File: src/rtl/bcd_digit_stream_counter.sv
// Multi-digit BCD up/down counter with a snapshot-and-stream port (LSD first, valid/ready).
// Optional macro BCD_SNAP_ON_TC_EN: a counting wrap in IDLE starts a snapshot automatically.
module bcd_digit_stream_counter #(
  parameter int DIGITS = 2
) (
  input  logic                clk,
  input  logic                rst,
  input  logic                en,
  input  logic                up,
  input  logic                load,
  input  logic [4*DIGITS-1:0] load_val,
  output logic [4*DIGITS-1:0] count,
  output logic                tc,
  input  logic                snap,
  output logic                busy,
  output logic                out_valid,
  input  logic                out_ready,
  output logic [3:0]          out_digit,
  output logic                out_last
);
  localparam int W  = 4 * DIGITS;
  localparam int IW = (DIGITS > 1) ? $clog2(DIGITS) : 1;

  typedef enum logic {IDLE, SEND} state_t;

  state_t          state_q;
  logic [W-1:0]    count_q, count_d;
  logic [W-1:0]    shift_q;
  logic [IW-1:0]   idx_q;
  logic            out_valid_q, out_last_q;
  logic [3:0]      out_digit_q;
  logic            carry;
  logic            all9, all0;
  logic            start;

  always_comb begin
    all9 = 1'b1;
    all0 = 1'b1;
    for (int i = 0; i < DIGITS; i++) begin
      if (count_q[4*i +: 4] != 4'd9) all9 = 1'b0;
      if (count_q[4*i +: 4] != 4'd0) all0 = 1'b0;
    end
  end

  assign tc = up ? all9 : all0;

  // Ripple carry/borrow through the digits; a digit only moves while carry is live.
  always_comb begin
    count_d = count_q;
    carry   = 1'b0;
    if (load) begin
      for (int i = 0; i < DIGITS; i++)
        count_d[4*i +: 4] = (load_val[4*i +: 4] > 4'd9) ? 4'd9 : load_val[4*i +: 4];
    end else if (en) begin
      carry = 1'b1;
      for (int i = 0; i < DIGITS; i++) begin
        if (carry) begin
          if (up) begin
            if (count_q[4*i +: 4] == 4'd9) count_d[4*i +: 4] = 4'd0;
            else begin
              count_d[4*i +: 4] = count_q[4*i +: 4] + 4'd1;
              carry = 1'b0;
            end
          end else begin
            if (count_q[4*i +: 4] == 4'd0) count_d[4*i +: 4] = 4'd9;
            else begin
              count_d[4*i +: 4] = count_q[4*i +: 4] - 4'd1;
              carry = 1'b0;
            end
          end
        end
      end
    end
  end

  always_ff @(posedge clk) begin
    if (rst) count_q <= '0;
    else     count_q <= count_d;
  end

`ifdef BCD_SNAP_ON_TC_EN
  assign start = (state_q == IDLE) && (snap || (en && !load && tc));
`else
  assign start = (state_q == IDLE) && snap;
`endif

  // shift_q holds the digits not yet presented; out_digit_q is the one on the bus.
  always_ff @(posedge clk) begin
    if (rst) begin
      state_q     <= IDLE;
      shift_q     <= '0;
      idx_q       <= '0;
      out_valid_q <= 1'b0;
      out_digit_q <= 4'd0;
      out_last_q  <= 1'b0;
    end else begin
      case (state_q)
        IDLE: begin
          if (start) begin
            shift_q     <= count_q >> 4;
            out_digit_q <= count_q[3:0];
            out_last_q  <= (DIGITS == 1);
            idx_q       <= '0;
            out_valid_q <= 1'b1;
            state_q     <= SEND;
          end
        end
        SEND: begin
          if (out_valid_q && out_ready) begin
            if (out_last_q) begin
              out_valid_q <= 1'b0;
              out_last_q  <= 1'b0;
              state_q     <= IDLE;
            end else begin
              out_digit_q <= shift_q[3:0];
              shift_q     <= shift_q >> 4;
              idx_q       <= idx_q + IW'(1);
              out_last_q  <= ((idx_q + IW'(1)) == IW'(DIGITS - 1));
            end
          end
        end
        default: state_q <= IDLE;
      endcase
    end
  end

  assign count     = count_q;
  assign busy      = (state_q == SEND);
  assign out_valid = out_valid_q;
  assign out_digit = out_digit_q;
  assign out_last  = out_last_q;
endmodule
File: config.mk
export PLATFORM = asap7
export DESIGN_NAME = bcd_digit_stream_counter
export DESIGN_NICKNAME = d
export VERILOG_FILES = /design/src/rtl/bcd_digit_stream_counter.sv
export SDC_FILE = /design/constraint.sdc
export NUM_CORES = 1
export LEC_CHECK = 0
export BUFFER_PORTS_ARGS = -buffer_cell BUFx2_ASAP7_75t_R
export CAP_MARGIN = 20
export CELL_PAD_IN_SITES_DETAIL_PLACEMENT = 1
export CELL_PAD_IN_SITES_GLOBAL_PLACEMENT = 2
export CORE_ASPECT_RATIO = 1.25
export CORE_MARGIN = 0.5
export CORE_UTILIZATION = 39
export CORNER = TC
export CTS_BUF_LIST = BUFx4_ASAP7_75t_R
export CTS_CLUSTER_SIZE = 25
export DETAILED_ROUTE_END_ITERATION = 16
export PLACE_DENSITY = 0.86
export SKIP_LAST_GASP = 1
export SYNTH_ARGS = -nofsm -noshare
export SYNTH_HDL_FRONTEND = slang
export SYNTH_SLANG_ARGS = --single-unit
File: constraint.sdc
# times in ps, capacitances in fF
create_clock -name clk -period 340 [get_ports clk]
set_input_delay 17 -clock clk [delete_from_list [all_inputs] [get_ports clk]]
set_output_delay 17 -clock clk [all_outputs]
set_load 2 [all_outputs]
==> key figures, run 1 <==
Run status
  • Outcome: finished, final reports clean

Timing
  • Final Max Tran Viols: 0
  • Unrepaired setup endpoints after global routing: no
  • Hold Worst Slack: approximately 0.8 ps
  • Period utilization: 0.930
  • Worst-margin pin slew: 120 ps
  • Fin Setup TNS: 0 ps
  • Slew margin rel.: 0.624
  • Setup Skew: 2.91 ps
  • F_max: around 3200 MHz
  • Final hold vios: 0
  • Final-report setup violation count: 0
  • Tmin final: 316 ps

Synthesis
  • Asr flop ratio synth: 0
  • Syn nets: 195
  • Area leader, netlist: DFFHQNx1
  • Mapped Cells: 180
  • Synth unique cells: 37
  • Number of synthesized register bits: 20
  • Syn Area/Cell: roughly 0.12 um^2
  • Top area cells in the synthesized netlist: DFFHQNx1 (27%), OA211x2 (8.0%), OA21x2 (7.5%)
  • Synth Warn #: 1
  • Share of the synthesized area in the top cell type: 0.268
  • Synth Cell Area: 21.8 um^2
  • Synth Flop Type: DFFHQNx1
  • Proportion of synthesized chip area in sequential cells: 0.268

Clock tree
  • Clock latency on the worst-skew pair: approximately 53 ps
  • H-tree depth: 1
  • Max clock buf depth: 2
  • Root Buffer Master: BUFx4
  • Clock slew at reported path FFs: 25 ps
  • CTS Sinks: 20
  • Num CTS Buffers: 3
  • Resized Gates After CTS: 0
  • CTS tree: built

Drt
  • Post-route antenna net violation count: 0
  • Vias per cell: 6.34
  • WL M4: 24 um
  • DR WL/cell: approximately 1.8 um
  • Via Count: ~1700
  • First-pass iteration count of the detailed router: 2
  • DR WL M3: 251 um
  • DRT M2 WL: 187 um
  • Post-route DRC: 0
  • Drt initial violations: 19
  • Drt total wl: around 470 um

Finish
  • Fin util: 0.468
  • Nets: 223
  • Commonest cells after routing, fill and taps aside: BUFx2 (35), DFFHQNx1 (20), OA21x2 (16)
  • Most common cell after layout, fill and taps aside: BUFx2
  • Area delta synth->final: 14.8%
  • Finished Cell Area: 25.0 um^2
  • Layout cell share with drive strength beyond 1: 0.502
  • Inserted Diodes: 0

Die
  • # IOs: 31
  • Cell Rows: 30
  • Die W: 7.68 um
  • Core area: 53.4 um^2
  • Starting Density: 0.408
  • Die area: a little over 70 um^2
  • Chip Height: 9.35 um

Setup path
  • Max incr delay on CP: approximately 100 ps
  • Worst Setup Start Kind: flip-flop
  • CP bufs+invs: 2
  • Req. time, crit path: between 300 and 400 ps
  • Crit Path Category: flip-flop to primary output
  • CP top delay family: flip-flops
  • CP cell instances: INVx2 -> AND3x1 -> OA22x2 -> AND5x1 -> BUFx2
  • Critical-path maximum fanout: 12
  • Critical Path AT: 299 ps
  • Slowest cell on crit path: DFFHQNx1
  • Worst setup EP type: primary output

Global route
  • Largest net degree at the start of global routing: 19
  • Global-route congestion overflow total: 0
  • Total Routing Usage GR: 0.0845
  • First-pass GRT wire length: 768 um
  • Vias in the first global route: 1698

Pwr
  • Overall power: 183 uW
  • PD cells: 7330 nW/um^2
  • Leak pwr: 21.2 nW
  • Worst IR Drop VDD: 1.59 mV

Hold path
  • Hold crit path type: input pin to flip-flop

Place
  • PortBufs: 30
  • Area after DPL: 24.2 um^2
  • Gp weighted congestion: 0.505
  • DP Wirelength: about 350 um

Flow run
  • Max-Cap Viols: 0
==> stage by stage <==
stage,worst slack [ps],instances
finish,23.8,267
global placement,89.8,258
detailed placement,84.3,258
global route,14.6,267
CTS,25.0,266
floorplan,115,180
==> logic make-up (layout without fill, tap and decap cells) <==
group,count (synthesis),after routing,share of synthesized area
xor gates and xnor gates,5,5,0.0375
and+or+nand+nor,64,64,0.277
buffers and inverters,36,63,0.129
DFF,20,20,0.268
AOI/OAI and AO/OA,55,55,0.288
==> worst paths after layout <==
check | from | to | slack, ps | cells past startpoint
max | count[4]$_SDFFE_PP0P_ | tc | 24 | 5
min | load_val[5] | count[5]$_SDFFE_PP0P_ | 0.8 | 3
min reg2reg | shift_q[2]$_SDFFE_PP0P_ | shift_q[2]$_SDFFE_PP0P_ | 72 | 2
max reg2reg | count[4]$_SDFFE_PP0P_ | count[6]$_SDFFE_PP0P_ | 80 | 5
==> cell usage after synthesis (5+ instances only) <==
library cell	count
DFFHQNx1	20
AND2x2	8
OA21x2	16
OR4x1	5
BUFx6f	7
AO21x1	9
NOR2x1	5
NAND2x1	6
OR3x1	10
AND4x1	6
INVx2	5
OA211x2	15
INVx1	14
AND3x1	12
==> area by class of cell <==
cell class	instances	area, um^2
well taps	60	1.75
multi-input cells	124	13.1
fillers	383	28.4
inverters	24	1.36
clock inverters	1	0.0729
repair buffers	35	2.55
clock buffers	3	0.306
flip-flops and latches	20	5.83
==> power breakdown <==
| part | switching (mW) | internal [mW] | total, mW | leakage, nW |
|---|---|---|---|---|
| Sequential | 0.0101 | 0.0752 | 0.0853 | 4.49 |
| Clock | 0.0243 | 0.0173 | 0.0416 | 0.435 |
| Combinational | 0.0268 | 0.0292 | 0.0560 | 16.2 |
| Total | 0.0613 | 0.122 | 0.183 | 21.2 |
==> state kept, by name, summed over array words and instances (netlist names) <==
name / flops
shift_q: 4
out_last: 1
count: 8
out_valid: 1
out_digit: 4
idx_q: 1
busy: 1
==> repair_timing <==
action | in CTS | in global routing
setup buffers | 0 | 0
endpoints found under the hold margin | 4 | 1
hold buffers | 4 | 1
==> worst register-to-register path: stages, from the launching register on <==
cell      delay, ps
DFFHQNx1        102
INVx2            29
OR3x1            32
OA211x2          36
OR4x1            37
AO21x2           25
==> layer usage <==
metal / global-route usage / part of all wire
M2: 0.179 / 0.39
M3: 0.185 / 0.53
M4: 0.0189 / 0.051
M5: 0.0224 / 0.021
M6: 0 / 0
M7: 0 / 0
Note: power is estimated with default switching activity, not from simulation.
==> run 2, diff against run 1 <==
--- a/config.mk
+++ b/config.mk
@@ -5,6 +5,7 @@
 export SDC_FILE = /design/constraint.sdc
 export NUM_CORES = 1
 export LEC_CHECK = 0
+export ABC_AREA = 1
 export BUFFER_PORTS_ARGS = -buffer_cell BUFx2_ASAP7_75t_R
 export CAP_MARGIN = 20
 export CELL_PAD_IN_SITES_DETAIL_PLACEMENT = 1
@@ -16,7 +17,7 @@
 export CTS_BUF_LIST = BUFx4_ASAP7_75t_R
 export CTS_CLUSTER_SIZE = 25
 export DETAILED_ROUTE_END_ITERATION = 16
-export PLACE_DENSITY = 0.86
+export PLACE_DENSITY = 0.87
 export SKIP_LAST_GASP = 1
 export SYNTH_ARGS = -nofsm -noshare
 export SYNTH_HDL_FRONTEND = slang
==> key figures, run 2 <==
Synthesis
  • Synth Flop Type: DFFHQNx1
  • Synth cell count leaders: INVx1 (24), NAND2x1 (24), OA21x2 (23)
  • Area leader, netlist: DFFHQNx1
  • Synth Cell Area: about 22 um^2
  • Mapped Cells: around 190
  • Proportion of synthesized chip area in sequential cells: 0.268
  • Asr flop ratio synth: 0
  • Syn Area/Cell: 0.118 um^2
  • Share of the synthesized area in the top cell type: 0.268
  • Synth unique cells: 26
  • Synth Warn #: 1
  • Syn nets: 200
  • Top area cells in the synthesized netlist: DFFHQNx1 (27%), AOI21x1 (11%), OA21x2 (11%)
  • Number of synthesized register bits: 20

Global route
  • Vias in the first global route: 1661
  • Global-route congestion overflow total: 0
  • Total Routing Usage GR: 0.0745
  • First-pass GRT wire length: 691 um
  • Largest net degree at the start of global routing: 16

Die
  • # IOs: 31
  • Cell Rows: 30
  • Core area: about 53 um^2
  • Die area: 71.7 um^2
  • Chip Height: 9.35 um
  • Die W: 7.68 um
  • Starting Density: 0.407

Pwr
  • Leak pwr: 19.0 nW
  • Worst IR Drop VDD: between 1 and 1.5 mV
  • PD cells: approximately 8000 nW/um^2

Timing
  • Period utilization: 0.823
  • Tmin final: 280 ps
  • Slew margin rel.: 0.726
  • Unrepaired setup endpoints after global routing: no
  • Final Max Tran Viols: 0
  • Fin Setup TNS: 0 ps
  • Final hold vios: 0
  • Final-report setup violation count: 0
  • Setup Skew: 2.41 ps
  • F_max: 3570 MHz
  • Worst-margin pin slew: 87.6 ps

Finish
  • Nets: around 230
  • Fin util: 0.463
  • Max reg flops: 8
  • Layout cell share with drive strength beyond 1: 0.359
  • Fillers: 390
  • Commonest cells after routing, fill and taps aside: BUFx2 (31), INVx1 (24), NAND2x1 (24)
  • Most common cell after layout, fill and taps aside: BUFx2
  • Area delta synth->final: 13.6%
  • Inserted Diodes: 0

Place
  • Gp weighted congestion: 0.481
  • PortBufs: 30
  • DP Wirelength: 325 um

Drt
  • DR WL/cell: 1.45 um
  • Post-route DRC: 0
  • Via Count: roughly 1500
  • First-pass iteration count of the detailed router: 2
  • Vias per cell: 5.72
  • Post-route antenna net violation count: 0
  • Drt total wl: 389 um
  • Drt initial violations: 37

Clock tree
  • Num CTS Buffers: 3
  • Clock latency on the worst-skew pair: 53 ps
  • Max clock buf depth: 2
  • Clock slew at reported path FFs: 24 ps
  • CTS tree: built
  • CTS Sinks: 20
  • Setup bufs post-CTS: 0
  • H-tree depth: 1
  • Root Buffer Master: BUFx4

Hold path
  • Hold crit path type: input pin to flip-flop

Setup path
  • Critical-path maximum fanout: 6
  • Critical Path AT: 263 ps
  • Crit Path Category: flip-flop to primary output
  • Worst Setup Start Kind: flip-flop
  • Worst setup EP type: primary output
  • Req. time, crit path: around 320 ps

Flow run
  • Max-Cap Viols: 0

Run status
  • Outcome: finished, final reports clean
[run 2: cell count changes in the layout (fill, tap and decap cells not counted), moves of 9 or more]
cell	change
OAI21x1	+9
INVx1	+10
OR3x1	-10
OA211x2	-15
AOI21x1	+17
NAND2x1	+18
NOR2x1	+10
[run 2: cell type report]
cell class / instances / area [um^2] / area share
repair buffers: 32 / 2.35 / 0.0950
multi-input cells: 124 / 13.0 / 0.528
flip-flops and latches: 20 / 5.83 / 0.236
clock inverters: 1 / 0.0729 / 0.00295
well taps: 60 / 1.75 / 0.0708
inverters: 29 / 1.36 / 0.0549
clock buffers: 3 / 0.306 / 0.0124
[run 2: worst paths after layout]
check	startpoint	endpoint	slack, ps	cells after the start
max	count[6]$_SDFFE_PP0P_	tc	60	5
min	load_val[1]	count[1]$_SDFFE_PP0P_	0.5	4
max reg2reg	busy$_SDFF_PP0_	out_digit[2]$_SDFFE_PP0P_	102	5
min reg2reg	out_digit[1]$_SDFFE_PP0P_	out_digit[1]$_SDFFE_PP0P_	68	2
[run 2: routing by layer]
| layer | GRT usage | wire (um) | vias to the layer above | share of wire |
|---|---|---|---|---|
| M5 | 0.0224 | 14 | 0 | 0.036 |
| M6 | 0 | 0 | 0 | 0 |
| M1 | - | - | 641 | - |
| M4 | 0.0171 | 18 | 21 | 0.046 |
| M2 | 0.148 | 143 | 824 | 0.37 |
| M3 | 0.169 | 213 | 54 | 0.55 |
| M7 | 0 | 0 | - | 0 |
[run 2: cells by family (layout without fill, tap and decap cells)]
group           Yosys count  after routing  share of synthesized area
compound gates           67             67                      0.338
xor+xnor                  3              3                     0.0221
buf+inv                  41             65                      0.132
flops                    20             20                      0.268
simple gates             54             54                      0.239
[run 2: metrics by stage]
| step | cells | hold WS, ps | setup WS, ps | cell area [um^2] | power, mW |
|---|---|---|---|---|---|
| 2_1_floorplan | 185 | 35.5 | 123 | 21.7 | 0.157 |
| 3_3_place_gp | 264 | 55.5 | 99.3 | 24.2 | 0.163 |
| 3_5_place_dp | 264 | 55.7 | 98.0 | 24.2 | 0.165 |
| 4_1_cts | 269 | 0.0111 | 57.1 | 24.7 | 0.204 |
| 5_1_grt | 269 | 2.73 | 50.7 | 24.7 | 0.210 |
| 6_report | 269 | 0.502 | 60.3 | 24.7 | 0.202 |
[run 2: what timing repair did]
item / CTS / global route
endpoints found under the hold margin: 1 / 0
gates resized for setup: 0 / 0
hold buffers: 1 / 0
[run 2: critical path, cell delays in order (launching register included)]
cell      delay (ps)
DFFHQNx1          78
NAND3x1           43
INVx1             25
AO21x1            27
AND4x1            16
BUFx2             21
[run 2: where the power goes]
part | leakage (nW) | internal [mW] | switching (mW)
clock | 0.435 | 0.0173 | 0.0235
sequential | 4.50 | 0.0787 | 0.00826
combinational | 14.1 | 0.0324 | 0.0419
total | 19.0 | 0.128 | 0.0736
